[config.mk]
export PLATFORM = ihp-sg13g2
export DESIGN_NAME = trap_ctrl
export DESIGN_NICKNAME = d
export VERILOG_FILES = /design/src/rtl/trap_ctrl.sv
export SDC_FILE = /design/constraint.sdc
export NUM_CORES = 1
export LEC_CHECK = 0
export ABC_AREA = 1
export BUFFER_PORTS_ARGS = -buffer_cell sg13g2_buf_1
export CAP_MARGIN = 20
export CORE_MARGIN = 24
export CORE_UTILIZATION = 30
export CTS_BUF_LIST = sg13g2_buf_16
export DETAILED_ROUTE_END_ITERATION = 16
export PLACE_DENSITY = 0.51
export RECOVER_POWER = 100
export SKIP_CTS_REPAIR_TIMING = 1
export SLEW_MARGIN = 40
export SYNTH_ARGS = -nofsm -noshare
export SYNTH_HDL_FRONTEND = slang
export SYNTH_SLANG_ARGS = --single-unit
[constraint.sdc]
create_clock -name clk -period 3.9 [get_ports clk]
set_input_delay 0.585 -clock clk [delete_from_list [all_inputs] [get_ports clk]]
set_output_delay 0.585 -clock clk [all_outputs]
set_load 0.05 [all_outputs]
[src/rtl/trap_ctrl.sv]
// Machine-mode trap and MRET sequencer at the commit stage. Owns mstatus, mie,
// mtvec, mepc, mcause and mtval, and runs the flush -> drain -> redirect handshake.
module trap_ctrl #(
  parameter int              XLEN      = 64,
  parameter logic [XLEN-1:0] BOOT_TVEC = 64'h0000_0000_8000_0000
) (
  input  logic            clk,
  input  logic            rst,
  input  logic            commit_valid_i,
  output logic            commit_ready_o,
  input  logic [XLEN-1:0] commit_pc_i,
  input  logic            commit_ex_i,
  input  logic [XLEN-1:0] commit_cause_i,
  input  logic [XLEN-1:0] commit_tval_i,
  input  logic            commit_ecall_i,
  input  logic            commit_mret_i,
  input  logic            meip_i,
  input  logic            mtip_i,
  input  logic            msip_i,
  output logic            flush_o,
  input  logic            drained_i,
  output logic            redirect_valid_o,
  input  logic            redirect_ready_i,
  output logic [XLEN-1:0] redirect_pc_o,
  output logic [1:0]      priv_o,
  input  logic            csr_we_i,
  input  logic [11:0]     csr_addr_i,
  input  logic [XLEN-1:0] csr_wdata_i,
  output logic [XLEN-1:0] csr_rdata_o
);

  localparam logic [1:0]      PRIV_M        = 2'b11;
  localparam logic [1:0]      PRIV_U        = 2'b00;
  localparam logic [11:0]     CSR_MSTATUS   = 12'h300;
  localparam logic [11:0]     CSR_MIE       = 12'h304;
  localparam logic [11:0]     CSR_MTVEC     = 12'h305;
  localparam logic [11:0]     CSR_MEPC      = 12'h341;
  localparam logic [11:0]     CSR_MCAUSE    = 12'h342;
  localparam logic [11:0]     CSR_MTVAL     = 12'h343;
  localparam logic [11:0]     CSR_MIP       = 12'h344;
  localparam logic [XLEN-1:0] MIE_MASK      = XLEN'(12'h888);
  localparam logic [XLEN-1:0] LOW2_MASK     = ~XLEN'(2'b11);
  localparam logic [XLEN-1:0] CAUSE_ECALL_U = XLEN'(4'd8);
  localparam logic [XLEN-1:0] CAUSE_ECALL_M = XLEN'(4'd11);

  typedef enum logic [1:0] {
    S_IDLE     = 2'd0,
    S_FLUSH    = 2'd1,
    S_REDIRECT = 2'd2
  } state_e;

  state_e          state_q, state_d;
  logic            ready_q, ready_d;
  logic            flush_q, flush_d;
  logic            rvalid_q, rvalid_d;
  logic [XLEN-1:0] rpc_q, rpc_d;
  logic [1:0]      priv_q, priv_d;
  logic            mstatus_mie_q, mstatus_mie_d;
  logic            mpie_q, mpie_d;
  logic [1:0]      mpp_q, mpp_d;
  logic [XLEN-1:0] mie_q, mie_d;
  logic [XLEN-1:0] mtvec_q, mtvec_d;
  logic [XLEN-1:0] mepc_q, mepc_d;
  logic [XLEN-1:0] mcause_q, mcause_d;
  logic [XLEN-1:0] mtval_q, mtval_d;

  logic [XLEN-1:0] mip_s;
  logic [XLEN-1:0] pend_s;
  logic [XLEN-1:0] mstatus_s;
  logic            intr_en_s;
  logic [3:0]      intr_idx_s;
  logic            idle_s;
  logic            evt_s;
  logic            trap_s;
  logic            mret_s;
  logic            csr_wr_s;
  logic [XLEN-1:0] trap_cause_s;
  logic [XLEN-1:0] trap_tval_s;
  logic [XLEN-1:0] trap_tgt_s;

  // Event decode: interrupt selection, trap cause/tval and trap target.
  always_comb begin
    mip_s        = '0;
    mip_s[11]    = meip_i;
    mip_s[7]     = mtip_i;
    mip_s[3]     = msip_i;
    mstatus_s    = '0;
    mstatus_s[3] = mstatus_mie_q;
    mstatus_s[7] = mpie_q;
    mstatus_s[12:11] = mpp_q;
    pend_s       = mip_s & mie_q;
    intr_en_s    = (|pend_s) && ((priv_q == PRIV_U) || mstatus_mie_q);

    // Fixed priority MEI > MSI > MTI.
    if (pend_s[11]) begin
      intr_idx_s = 4'd11;
    end else if (pend_s[3]) begin
      intr_idx_s = 4'd3;
    end else if (pend_s[7]) begin
      intr_idx_s = 4'd7;
    end else begin
      intr_idx_s = 4'd0;
    end

    idle_s   = (state_q == S_IDLE);
    evt_s    = idle_s && commit_valid_i &&
               (intr_en_s || commit_ex_i || commit_ecall_i || commit_mret_i);
    trap_s   = evt_s && (intr_en_s || commit_ex_i || commit_ecall_i);
    mret_s   = evt_s && !trap_s;
    csr_wr_s = csr_we_i && idle_s && !evt_s;

    if (intr_en_s) begin
      trap_cause_s = {1'b1, {(XLEN-5){1'b0}}, intr_idx_s};
      trap_tval_s  = '0;
    end else if (commit_ex_i) begin
      trap_cause_s = commit_cause_i;
      trap_tval_s  = commit_tval_i;
    end else if (priv_q == PRIV_U) begin
      trap_cause_s = CAUSE_ECALL_U;
      trap_tval_s  = '0;
    end else begin
      trap_cause_s = CAUSE_ECALL_M;
      trap_tval_s  = '0;
    end

    if (intr_en_s && (mtvec_q[1:0] == 2'b01)) begin
      trap_tgt_s = (mtvec_q & LOW2_MASK) + XLEN'({intr_idx_s, 2'b00});
    end else begin
      trap_tgt_s = mtvec_q & LOW2_MASK;
    end
  end

  // Next-state logic for the sequencer and every trap CSR.
  always_comb begin
    state_d       = state_q;
    ready_d       = ready_q;
    flush_d       = flush_q;
    rvalid_d      = rvalid_q;
    rpc_d         = rpc_q;
    priv_d        = priv_q;
    mstatus_mie_d = mstatus_mie_q;
    mpie_d        = mpie_q;
    mpp_d         = mpp_q;
    mie_d         = mie_q;
    mtvec_d       = mtvec_q;
    mepc_d        = mepc_q;
    mcause_d      = mcause_q;
    mtval_d       = mtval_q;

    case (state_q)
      S_IDLE: begin
        if (evt_s) begin
          state_d  = S_FLUSH;
          ready_d  = 1'b0;
          flush_d  = 1'b1;
          rvalid_d = 1'b0;
          rpc_d    = trap_s ? trap_tgt_s : mepc_q;
        end else begin
          state_d  = S_IDLE;
        end
      end
      S_FLUSH: begin
        if (drained_i) begin
          state_d  = S_REDIRECT;
          flush_d  = 1'b0;
          rvalid_d = 1'b1;
        end else begin
          state_d  = S_FLUSH;
        end
      end
      S_REDIRECT: begin
        if (redirect_ready_i) begin
          state_d  = S_IDLE;
          rvalid_d = 1'b0;
          ready_d  = 1'b1;
        end else begin
          state_d  = S_REDIRECT;
        end
      end
      default: begin
        state_d  = S_IDLE;
        ready_d  = 1'b1;
        flush_d  = 1'b0;
        rvalid_d = 1'b0;
      end
    endcase

    // A trap or MRET in the same cycle as a CSR write takes precedence.
    if (trap_s) begin
      mepc_d        = commit_pc_i & LOW2_MASK;
      mcause_d      = trap_cause_s;
      mtval_d       = trap_tval_s;
      mpie_d        = mstatus_mie_q;
      mstatus_mie_d = 1'b0;
      mpp_d         = priv_q;
      priv_d        = PRIV_M;
    end else if (mret_s) begin
      mstatus_mie_d = mpie_q;
      mpie_d        = 1'b1;
      priv_d        = mpp_q;
      mpp_d         = PRIV_U;
    end else if (csr_wr_s) begin
      case (csr_addr_i)
        CSR_MSTATUS: begin
          mstatus_mie_d = csr_wdata_i[3];
          mpie_d        = csr_wdata_i[7];
          mpp_d         = (csr_wdata_i[12:11] == PRIV_M) ? PRIV_M : PRIV_U;
        end
        CSR_MIE:    mie_d    = csr_wdata_i & MIE_MASK;
        CSR_MTVEC:  mtvec_d  = csr_wdata_i[1] ? (csr_wdata_i & LOW2_MASK) : csr_wdata_i;
        CSR_MEPC:   mepc_d   = csr_wdata_i & LOW2_MASK;
        CSR_MCAUSE: mcause_d = csr_wdata_i;
        CSR_MTVAL:  mtval_d  = csr_wdata_i;
        default:    mie_d    = mie_q;
      endcase
    end else begin
      priv_d = priv_q;
    end
  end

  // State and CSR registers with synchronous reset.
  always_ff @(posedge clk) begin
    if (rst) begin
      state_q       <= S_IDLE;
      ready_q       <= 1'b1;
      flush_q       <= 1'b0;
      rvalid_q      <= 1'b0;
      rpc_q         <= '0;
      priv_q        <= PRIV_M;
      mstatus_mie_q <= 1'b0;
      mpie_q        <= 1'b0;
      mpp_q         <= PRIV_M;
      mie_q         <= '0;
      mtvec_q       <= BOOT_TVEC;
      mepc_q        <= '0;
      mcause_q      <= '0;
      mtval_q       <= '0;
    end else begin
      state_q       <= state_d;
      ready_q       <= ready_d;
      flush_q       <= flush_d;
      rvalid_q      <= rvalid_d;
      rpc_q         <= rpc_d;
      priv_q        <= priv_d;
      mstatus_mie_q <= mstatus_mie_d;
      mpie_q        <= mpie_d;
      mpp_q         <= mpp_d;
      mie_q         <= mie_d;
      mtvec_q       <= mtvec_d;
      mepc_q        <= mepc_d;
      mcause_q      <= mcause_d;
      mtval_q       <= mtval_d;
    end
  end

  // CSR read mux; unowned addresses read zero.
  always_comb begin
    csr_rdata_o = '0;
    case (csr_addr_i)
      CSR_MSTATUS: csr_rdata_o = mstatus_s;
      CSR_MIE:     csr_rdata_o = mie_q;
      CSR_MTVEC:   csr_rdata_o = mtvec_q;
      CSR_MEPC:    csr_rdata_o = mepc_q;
      CSR_MCAUSE:  csr_rdata_o = mcause_q;
      CSR_MTVAL:   csr_rdata_o = mtval_q;
      CSR_MIP:     csr_rdata_o = mip_s;
      default:     csr_rdata_o = '0;
    endcase
  end

  assign commit_ready_o   = ready_q;
  assign flush_o          = flush_q;
  assign redirect_valid_o = rvalid_q;
  assign redirect_pc_o    = rpc_q;
  assign priv_o           = priv_q;

endmodule

==> results.yml, run 1 <==
status:
  outcome: "finished, final reports clean"
power:
  power_frac_comb: 0.089
  clockPowerShare: 0.368
  p_per_area_nw_per_um2: 213.2
  p_leak_nw: 4465
  vdd_drop_max_uv: 5561
  p_sw_mw: 1.792
  netSwitchingFraction: 0.1996
  sequentialPowerShare: 0.543
  p_int_mw: 7.182
timing:
  tns_ps: 0
  grt_setup_unrepaired: "false"
  max_slew.worst_pin.slew_ps: 849.8
  period_share: 0.9062
  period_minus_slack_ps: 3534
  drv_fanout: 0
  final-hold-violation-count: 0
  drv_slew: 0
  fmax_ghz: 0.2829
  setup_viol: 0
  worst_slack_ps: 365.7
  fin_skew_ps: 7.565
  slew_headroom: 0.6611
clock_network:
  numCtsBuffers: 51
  cts_root_buffer: "buf_16"
  h-tree-depth: 3
  tritoncts: "done"
  clockBufferDepth: 3
  cts.sinks: 329
  clkLatencyLatePin_ps: 290
  cts.clk_slew.worst_paths_ps: 30
yosys:
  synth-warning-count: 1
  synth_top_area_cell: "dfrbpq_1"
  synth_comb_area_leader: "compound AO/OA/AOI/OAI gates"
  synth_compound_area_frac: 0.2420
  synth-seq-area-share: 0.4774
  synthDistinctLibCells: 33
  synth_area_sq_um: 33770
  ys_top_cells_by_area: "dfrbpq_1, a21oi_1, nand2_1, o21ai_1, a22oi_1"
  synthXorXnorAreaFrac: 0.009028
  ys_ff_latch: 329
  synth_top_area_frac: 0.4774
  synthMuxAreaShare: 0
  avgSynthCellArea_sq_um: 14.08
  syn_inst: 2399
  synthSimpleGateAreaFrac: 0.1885
final_layout:
  antenna_cells: 0
  area.growth.synth_to_final_pct: 24.73
  layoutNonFillerInstCount: 3254
  final_cell_mix: "buf_1, a21oi_1, dfrbpq_1, tiehi, nand2_1"
  num-fill-cells: 7381
  final_common_cell: "buf_1"
  finish.utilization: 0.3779
  final_nets: 3528
  drive_above_1_share: 0.02766
min_path:
  min_path_type: "reg -> reg"
critical_path:
  cp_slowest_cell: "nand4_1"
  slowest_delay_ps: 390
  cp-start-kind: "input port"
  cp.arrival_ps: 3700
  critical_path_required_ps: 4060
  cp_top_family: "simple AND/OR/NAND/NOR gates"
  critical_path_class: "in -> reg"
  crit_buf_inv: 1
  crit_chain: "buf_1, nand2_1, nand3_1, nand3_1, nor3_1, nand4_1, nor3_2, nand4_1, nor3_2, nand4_1, nor3_1, nand2_2, nor2_1, nand2_1, nand3_1, nand2b_1, a21oi_1"
  critPathMaxFanout: 6
  endpoint_kind: "flop"
grt:
  track_usage: 0.09910
  grt_pass1_vias: 20060
  gr-total-overflow: 0
  grt_pass1_wl_microns: 163300
  grt_max_degree: 9
  antenna_found_initial: 3
routing:
  drc: 0
  vias: 19260
  ant_nets: 0
  viasPerCell: 5.919
  first_pass_iters: 5
  first_iter_violations: 1080
  wirelength_microns: 115200
  wire_per_inst_microns: 35.41
die:
  die_y_microns: 383.5
  rows: 88
  nWellTaps: 0
  dieArea_sq_um: 147100
  die_w_microns: 383.5
  ios: 413
  core_area_sq_um: 111400
  initial_core_util: 0.3030
place:
  io_buffer_count: 408
  hpwl_microns: 94960
  dpl_worst_slack_ps: 278.3
  placed_cells_incl_taps: 3195
  place_congestion: 0.5956
run:
  maxCapViolations: 0
## worst paths after layout
kind,startpoint,end,slack [ps],depth (start not counted)
worst min register to register,mcause_q[2],mcause_q[2],290,2
worst max-delay path,meip_i,redirect_pc_o[56],370,17
worst min-delay path,mcause_q[2],mcause_q[2],290,2
worst max register to register,priv_o[0],redirect_pc_o[56],540,17
## synthesized netlist by cell type, drive strengths merged
master	count
a21oi	502
dfrbpq	329
nand2	284
buf	241
nor2	213
o21ai	178
inv	172
nand3	154
a22oi	148
nor3	25
and2	24
a21o	21
nand2b	20
nand4	19
xnor2	17
nor2b	12
nand3b	11
and3	8
nor4	8
a221oi	7
xor2	4
tiehi	1
tielo	1
## metal layers
| layer | routed length [microns] | GRT usage |
|---|---|---|
| Metal5 | 94 | 0 |
| Metal2 | 56150 | 0.2240 |
| Metal3 | 56090 | 0.1757 |
| Metal4 | 2891 | 0.0007675 |
## power groups by stage
stage / Sequential, mW / Clock [mW] / Combinational, mW
after floorplan: 4.95 / 0 / 0.414
after global placement: 4.91 / 0 / 0.794
after detailed placement: 4.91 / 0 / 0.799
after CTS: 4.87 / 3.32 / 0.802
after global routing: 4.88 / 3.45 / 0.897
final: 4.87 / 3.30 / 0.800
## layout make-up
cell class | count | area [sq um] | area share
Tie cell | 331 | 2402 | 0.05704
Inverter | 172 | 945.3 | 0.02244
Sequential cell | 329 | 16120 | 0.3827
Clock inverter | 1 | 5.443 | 0.0001292
Clock buffer | 58 | 2631 | 0.06246
Multi-Input combinational cell | 1655 | 14810 | 0.3516
Timing Repair Buffer | 708 | 5207 | 0.1236
## registers in the layout, summed over array words and instances (netlist names), 2 cells and up
signal,cells
mpp_q,2
priv_o,2
mie_q,3
mtval_q,64
redirect_pc_o,62
mtvec_q,63
state_q,2
mepc_q,62
mcause_q,64
## worst register-to-register path: cells and delay by family (launching register included)
kind | cells | stage delay, ps
and+or+nand+nor | 15 | 2950
AOI/OAI and AO/OA | 1 | 60
buffers and inverters | 1 | 40
DFF | 1 | 190
## stage by stage
| step | cell area [sq um] | power [mW] | hold slack, ps |
|---|---|---|---|
| final | 42120 | 8.978 | 291.7 |
| after global routing | 42120 | 9.228 | 311.2 |
| after CTS | 42200 | 8.997 | 291.4 |
| after detailed placement | 39560 | 5.709 | 282.9 |
| after global placement | 39560 | 5.700 | 281.4 |
| after floorplan | 36160 | 5.361 | 266.2 |
## cells by family (layout without fill, tap and decap cells)
logic type / count (synthesis) / in the layout
AOI/OAI and AO/OA: 856 / 856
and+or+nand+nor: 778 / 778
buffers and inverters: 413 / 939
DFF: 329 / 329
xor gates and xnor gates: 21 / 21
other: 2 / 331
(Power assumes the default switching activity.)
==> inputs of run 2 (changes only) <==
--- a/config.mk
+++ b/config.mk
@@ -5,14 +5,13 @@
 export SDC_FILE = /design/constraint.sdc
 export NUM_CORES = 1
 export LEC_CHECK = 0
-export ABC_AREA = 1
 export BUFFER_PORTS_ARGS = -buffer_cell sg13g2_buf_1
 export CAP_MARGIN = 20
 export CORE_MARGIN = 24
 export CORE_UTILIZATION = 30
 export CTS_BUF_LIST = sg13g2_buf_16
 export DETAILED_ROUTE_END_ITERATION = 16
-export PLACE_DENSITY = 0.51
+export PLACE_DENSITY = 0.5
 export RECOVER_POWER = 100
 export SKIP_CTS_REPAIR_TIMING = 1
 export SLEW_MARGIN = 40
==> results.yml, run 2 <==
critical_path:
  critPathMaxFanout: 8
  critical_path_required_ps: 3310
  cp-start-kind: "input port"
  endpoint_kind: "primary output"
  critical_path_class: "in -> out"
  cp.arrival_ps: 2780
clock_network:
  numCtsBuffers: 51
  clockBufferDepth: 3
  cts.clk_slew.worst_paths_ps: 30
  cts_root_buffer: "buf_16"
  tritoncts: "done"
  cts.sinks: 329
  clkLatencyLatePin_ps: 300
  h-tree-depth: 3
yosys:
  ys_top_cells_by_area: "dfrbpq_1, o21ai_1, nand3_1, mux2_1, nand2_1"
  synth_top_area_frac: 0.4138
  synth_area_sq_um: 38950
  synthDistinctLibCells: 36
  synth_common_cells: "o21ai_1, dfrbpq_1, nand3_1"
  synth_top_area_cell: "dfrbpq_1"
  synthMostInstantiatedCell: "o21ai_1"
  synth-warning-count: 1
  avgSynthCellArea_sq_um: 15.06
  ys_ff_latch: 329
  synth-seq-area-share: 0.4138
  synth_ff_type: "dfrbpq_1"
  syn_inst: 2587
place:
  io_buffer_count: 408
  place_congestion: 0.5597
  hpwl_microns: 109900
  placed_cells_incl_taps: 3364
  dpl_worst_slack_ps: 716.8
  postPlaceCellArea_sq_um: 43560
final_layout:
  area.growth.synth_to_final_pct: 18.04
  final_cell_mix: "buf_1, o21ai_1, dfrbpq_1, tiehi, nand3_1"
  fin_area_sq_um: 45980
  antenna_cells: 0
  final_common_cell: "buf_1"
  final_nets: 3697
  layoutNonFillerInstCount: 3423
  finish.utilization: 0.3594
  top_regs: "mcause_q: 64 flops, mtval_q: 64 flops, mtvec_q: 63 flops"
  drive_above_1_share: 0.02249
  num-fill-cells: 8559
power:
  p_per_area_nw_per_um2: 194.0
  vdd_drop_max_uv: 4497
  total_power_mw: 8.921
  p_leak_nw: 5258
die:
  ios: 413
  rows: 94
  nWellTaps: 0
  core_area_sq_um: 127900
  dieArea_sq_um: 166700
  die_w_microns: 408.3
  die_y_microns: 408.3
  initial_core_util: 0.3045
routing:
  wl_metal3_microns: 64760
  drc: 0
  wl_metal2_microns: 65340
  ant_nets: 0
  top_layer: "Metal4"
  metal4WireLength_microns: 3237
  first_iter_violations: 1227
  vias: 21330
  wire_per_inst_microns: 38.96
  wirelength_microns: 133300
  first_pass_iters: 5
  viasPerCell: 6.232
timing:
  setup_viol: 0
  slew_headroom: 0.6845
  worst_slack_ps: 531.3
  final-hold-violation-count: 0
  grt_setup_unrepaired: "false"
  period_share: 0.8638
  drv_fanout: 0
  fin_skew_ps: 12.77
  max_slew.worst_pin.slew_ps: 791.1
  period_minus_slack_ps: 3369
  fmax_ghz: 0.2969
  tns_ps: 0
  drv_slew: 0
  hold_ws_ps: 294.3
min_path:
  min_path_type: "reg -> reg"
grt:
  grt_pass1_wl_microns: 186100
  antenna_found_initial: 0
  grt_max_degree: 9
  grt_pass1_vias: 22040
  gr-total-overflow: 0
  track_usage: 0.1015
status:
  outcome: "finished, final reports clean"
run:
  maxCapViolations: 0
run 2: cell types whose count changed in the layout (fill, tap and decap cells not counted), moves of 34 or more:
cell	delta
a21oi_1	-327
nor2_1	-186
o21ai_1	+169
nand3_1	+122
nand4_1	+108
mux2_1	+105
buf_1	+103
a21o_1	+90
inv_1	-57
nand2_1	-48
a221oi_1	+34
run 2: path summary, 6_finish.rpt:
path                                       start                to  slack, ps  cells past startpoint
worst max register to register         priv_o[1]        mepc_q[10]        980                     11
worst min-delay path            redirect_pc_o[6]  redirect_pc_o[6]        290                      2
worst min register to register  redirect_pc_o[6]  redirect_pc_o[6]        290                      2
worst max-delay path               csr_addr_i[3]   csr_rdata_o[53]        530                     10
run 2: per-layer routing:
metal	track usage	vias up
Metal5	0	-
Metal3	0.1780	417
Metal2	0.2313	9979
Metal1	-	10940
Metal4	0.001084	0
run 2: logic make-up (layout without fill, tap and decap cells):
family	after synthesis	count (layout)	synth area share
mux	105	105	0.04892
flops	329	329	0.4138
compound gates	816	816	0.2130
simple gates	836	836	0.2014
buf+inv	477	984	0.1143
xor+xnor	22	22	0.008199
other cells	2	331	0.0003727
run 2: cell type report:
| cell class | instances | area (sq um) | share of cell area |
|---|---|---|---|
| Clock inverter | 1 | 5.443 | 0.0001184 |
| Inverter | 112 | 609.6 | 0.01326 |
| Tie cell | 331 | 2402 | 0.05225 |
| Sequential cell | 329 | 16120 | 0.3505 |
| Timing Repair Buffer | 813 | 5958 | 0.1296 |
| Multi-Input combinational cell | 1779 | 18250 | 0.3970 |
| Clock buffer | 58 | 2631 | 0.05722 |
run 2: worst max-delay path: stages:
cell and delay [ps]:
buf_1 50, or4_1 290, nor4_1 280, nand2_1 130
nor2_1 360, buf_1 280, buf_1 260, a22oi_1 150
o21ai_1 120, buf_1 260
run 2: power by group:
group	internal, mW	switching (mW)	total, mW
sequential	4.75	0.0583	4.81
clock	2.16	1.15	3.31
combinational	0.265	0.531	0.797
total	7.18	1.74	8.92
==> inputs of run 3 (changes only) <==
--- a/config.mk
+++ b/config.mk
@@ -11,7 +11,7 @@
 export CORE_UTILIZATION = 30
 export CTS_BUF_LIST = sg13g2_buf_16
 export DETAILED_ROUTE_END_ITERATION = 16
-export PLACE_DENSITY = 0.5
+export PLACE_DENSITY = 0.57
 export RECOVER_POWER = 100
 export SKIP_CTS_REPAIR_TIMING = 1
 export SLEW_MARGIN = 40
==> results.yml, run 3 (synthesis gave the netlist of run 2 again) <==
timing:
  fin_skew_ps: 10.53
  drv_fanout: 0
  grt_setup_unrepaired: "false"
  slew_headroom: 0.5435
  max_slew.worst_pin.slew_ps: 1145
  setup_viol: 0
  period_share: 0.8589
  period_minus_slack_ps: 3350
  hold_ws_ps: 290.6
  final-hold-violation-count: 0
  fmax_ghz: 0.2985
  tns_ps: 0
  drv_slew: 0
final_layout:
  layoutNonFillerInstCount: 3416
  final_nets: 3690
  fin_area_sq_um: 45920
  antenna_cells: 0
  drive_above_1_share: 0.02225
  area.growth.synth_to_final_pct: 17.89
  final_common_cell: "buf_1"
  num-fill-cells: 8623
  top_regs: "mcause_q: 64 flops, mtval_q: 64 flops, mtvec_q: 63 flops"
  final_cell_mix: "buf_1, o21ai_1, dfrbpq_1, tiehi, nand3_1"
min_path:
  hold_end: "redirect_pc_o[6]"
  holdCritStartpoint: "redirect_pc_o[6]"
  holdPathStages: 2
  min_path_type: "reg -> reg"
clock_network:
  clockBufferDepth: 3
  numCtsBuffers: 51
  cts_root_buffer: "buf_16"
  clkLatencyLatePin_ps: 290
  cts.clk_slew.worst_paths_ps: 30
  tritoncts: "done"
  cts.sinks: 329
  h-tree-depth: 3
routing:
  ant_nets: 0
  vias: 21880
  first_iter_violations: 1372
  wirelength_microns: 133100
  first_pass_iters: 5
  drc: 0
  viasPerCell: 6.405
  wire_per_inst_microns: 38.97
die:
  die_y_microns: 408.3
  ios: 413
  nWellTaps: 0
  die_w_microns: 408.3
  rows: 94
  initial_core_util: 0.3045
  core_area_sq_um: 127900
  dieArea_sq_um: 166700
place:
  hpwl_microns: 108900
  io_buffer_count: 408
  postPlaceCellArea_sq_um: 43440
  place_congestion: 0.5635
  placed_cells_incl_taps: 3357
grt:
  grt_pass1_vias: 22200
  antenna_found_initial: 1
  grt_max_degree: 9
  gr-total-overflow: 0
  grt_pass1_wl_microns: 186900
  track_usage: 0.1016
power:
  power_frac_comb: 0.088
  p_int_mw: 7.176
  vdd_drop_max_uv: 5305
  p_per_area_nw_per_um2: 193.7
  p_leak_nw: 5249
  sequentialPowerShare: 0.541
  clockPowerShare: 0.371
  p_sw_mw: 1.712
  netSwitchingFraction: 0.1925
critical_path:
  critPathMaxFanout: 8
  critical_path_required_ps: 3310
  critical_path_class: "in -> out"
  cp_top_family: "buffers and inverters"
  cp_common_cell: "buf_1"
  worstReg2RegStart: "mie_q[11]"
  crit_chain: "buf_1, nand3b_1, nor4_1, nand2_1, nor2_1, buf_1, buf_1, buf_1, a22oi_1, o21ai_1, buf_1"
  timing.rr.end: "mtval_q[19]"
  cp-start-kind: "input port"
  rr_worst_depth: 11
  cp_slowest_cell: "nor4_1"
  cp.arrival_ps: 2760
  slowest_delay_ps: 350
  endpoint_kind: "primary output"
  crit_buf_inv: 5
  reg2reg_setup_slack_ps: 900
status:
  outcome: "finished, final reports clean"
run:
  maxCapViolations: 0
==> run 3: layout make-up <==
class | instances | area (sq um) | share of cell area
clock buffers | 58 | 2631 | 0.05729
clock inverters | 1 | 5.443 | 0.0001185
inverters | 112 | 609.6 | 0.01328
multi-input cells | 1779 | 18280 | 0.3981
flip-flops and latches | 329 | 16120 | 0.3510
tie cells | 331 | 2402 | 0.05231
repair buffers | 806 | 5873 | 0.1279
==> run 3: power by group through the flow <==
stage               registers [mW]  clock network [mW]  logic [mW]
floorplan                     4.84                   0       0.502
global placement              4.85                   0       0.776
detailed placement            4.85                   0       0.779
CTS                           4.81                3.31       0.783
global route                  4.82                3.44       0.874
finish                        4.81                3.30       0.784
==> run 3: worst max path at each step <==
stage | start | endpoint | cells after the start
final | csr_addr_i[5] | csr_rdata_o[31] | 11
after floorplan | csr_addr_i[3] | csr_rdata_o[10] | 8
after global placement | meip_i | mepc_q[41] | 12
after global routing | csr_addr_i[5] | csr_rdata_o[32] | 11
after detailed placement | meip_i | mepc_q[42] | 12
after CTS | csr_addr_i[5] | csr_rdata_o[8] | 8
==> run 3: per-layer routing <==
metal,part of all wire,wire (microns),vias to the layer above,global-route usage
Metal2,0.48,64400,10350,0.2330
Metal1,-,-,10930,-
Metal5,0.00083,111,-,0
Metal3,0.48,64310,586,0.1773
Metal4,0.032,4279,12,0.0008318
==> run 3: worst register-to-register path: stages (launching register included) <==
cell and delay (ps):
dfrbpq_1 220, a22oi_1 230, a22oi_1 160, buf_1 150, nor3_1 600, o21ai_1 300, buf_1 320, buf_1 280
buf_1 200, buf_1 170, a21o_1 150, a21oi_1 70
==> run 3: metrics by stage <==
stage | util | worst slack, ps | total power, mW
floorplan | - | 1429 | 5.344
global placement | 0.3396 | 727.4 | 5.625
detailed placement | 0.3396 | 677.7 | 5.629
CTS | 0.3602 | 771.2 | 8.902
global route | 0.3590 | 399.1 | 9.136
finish | 0.3590 | 550.2 | 8.893
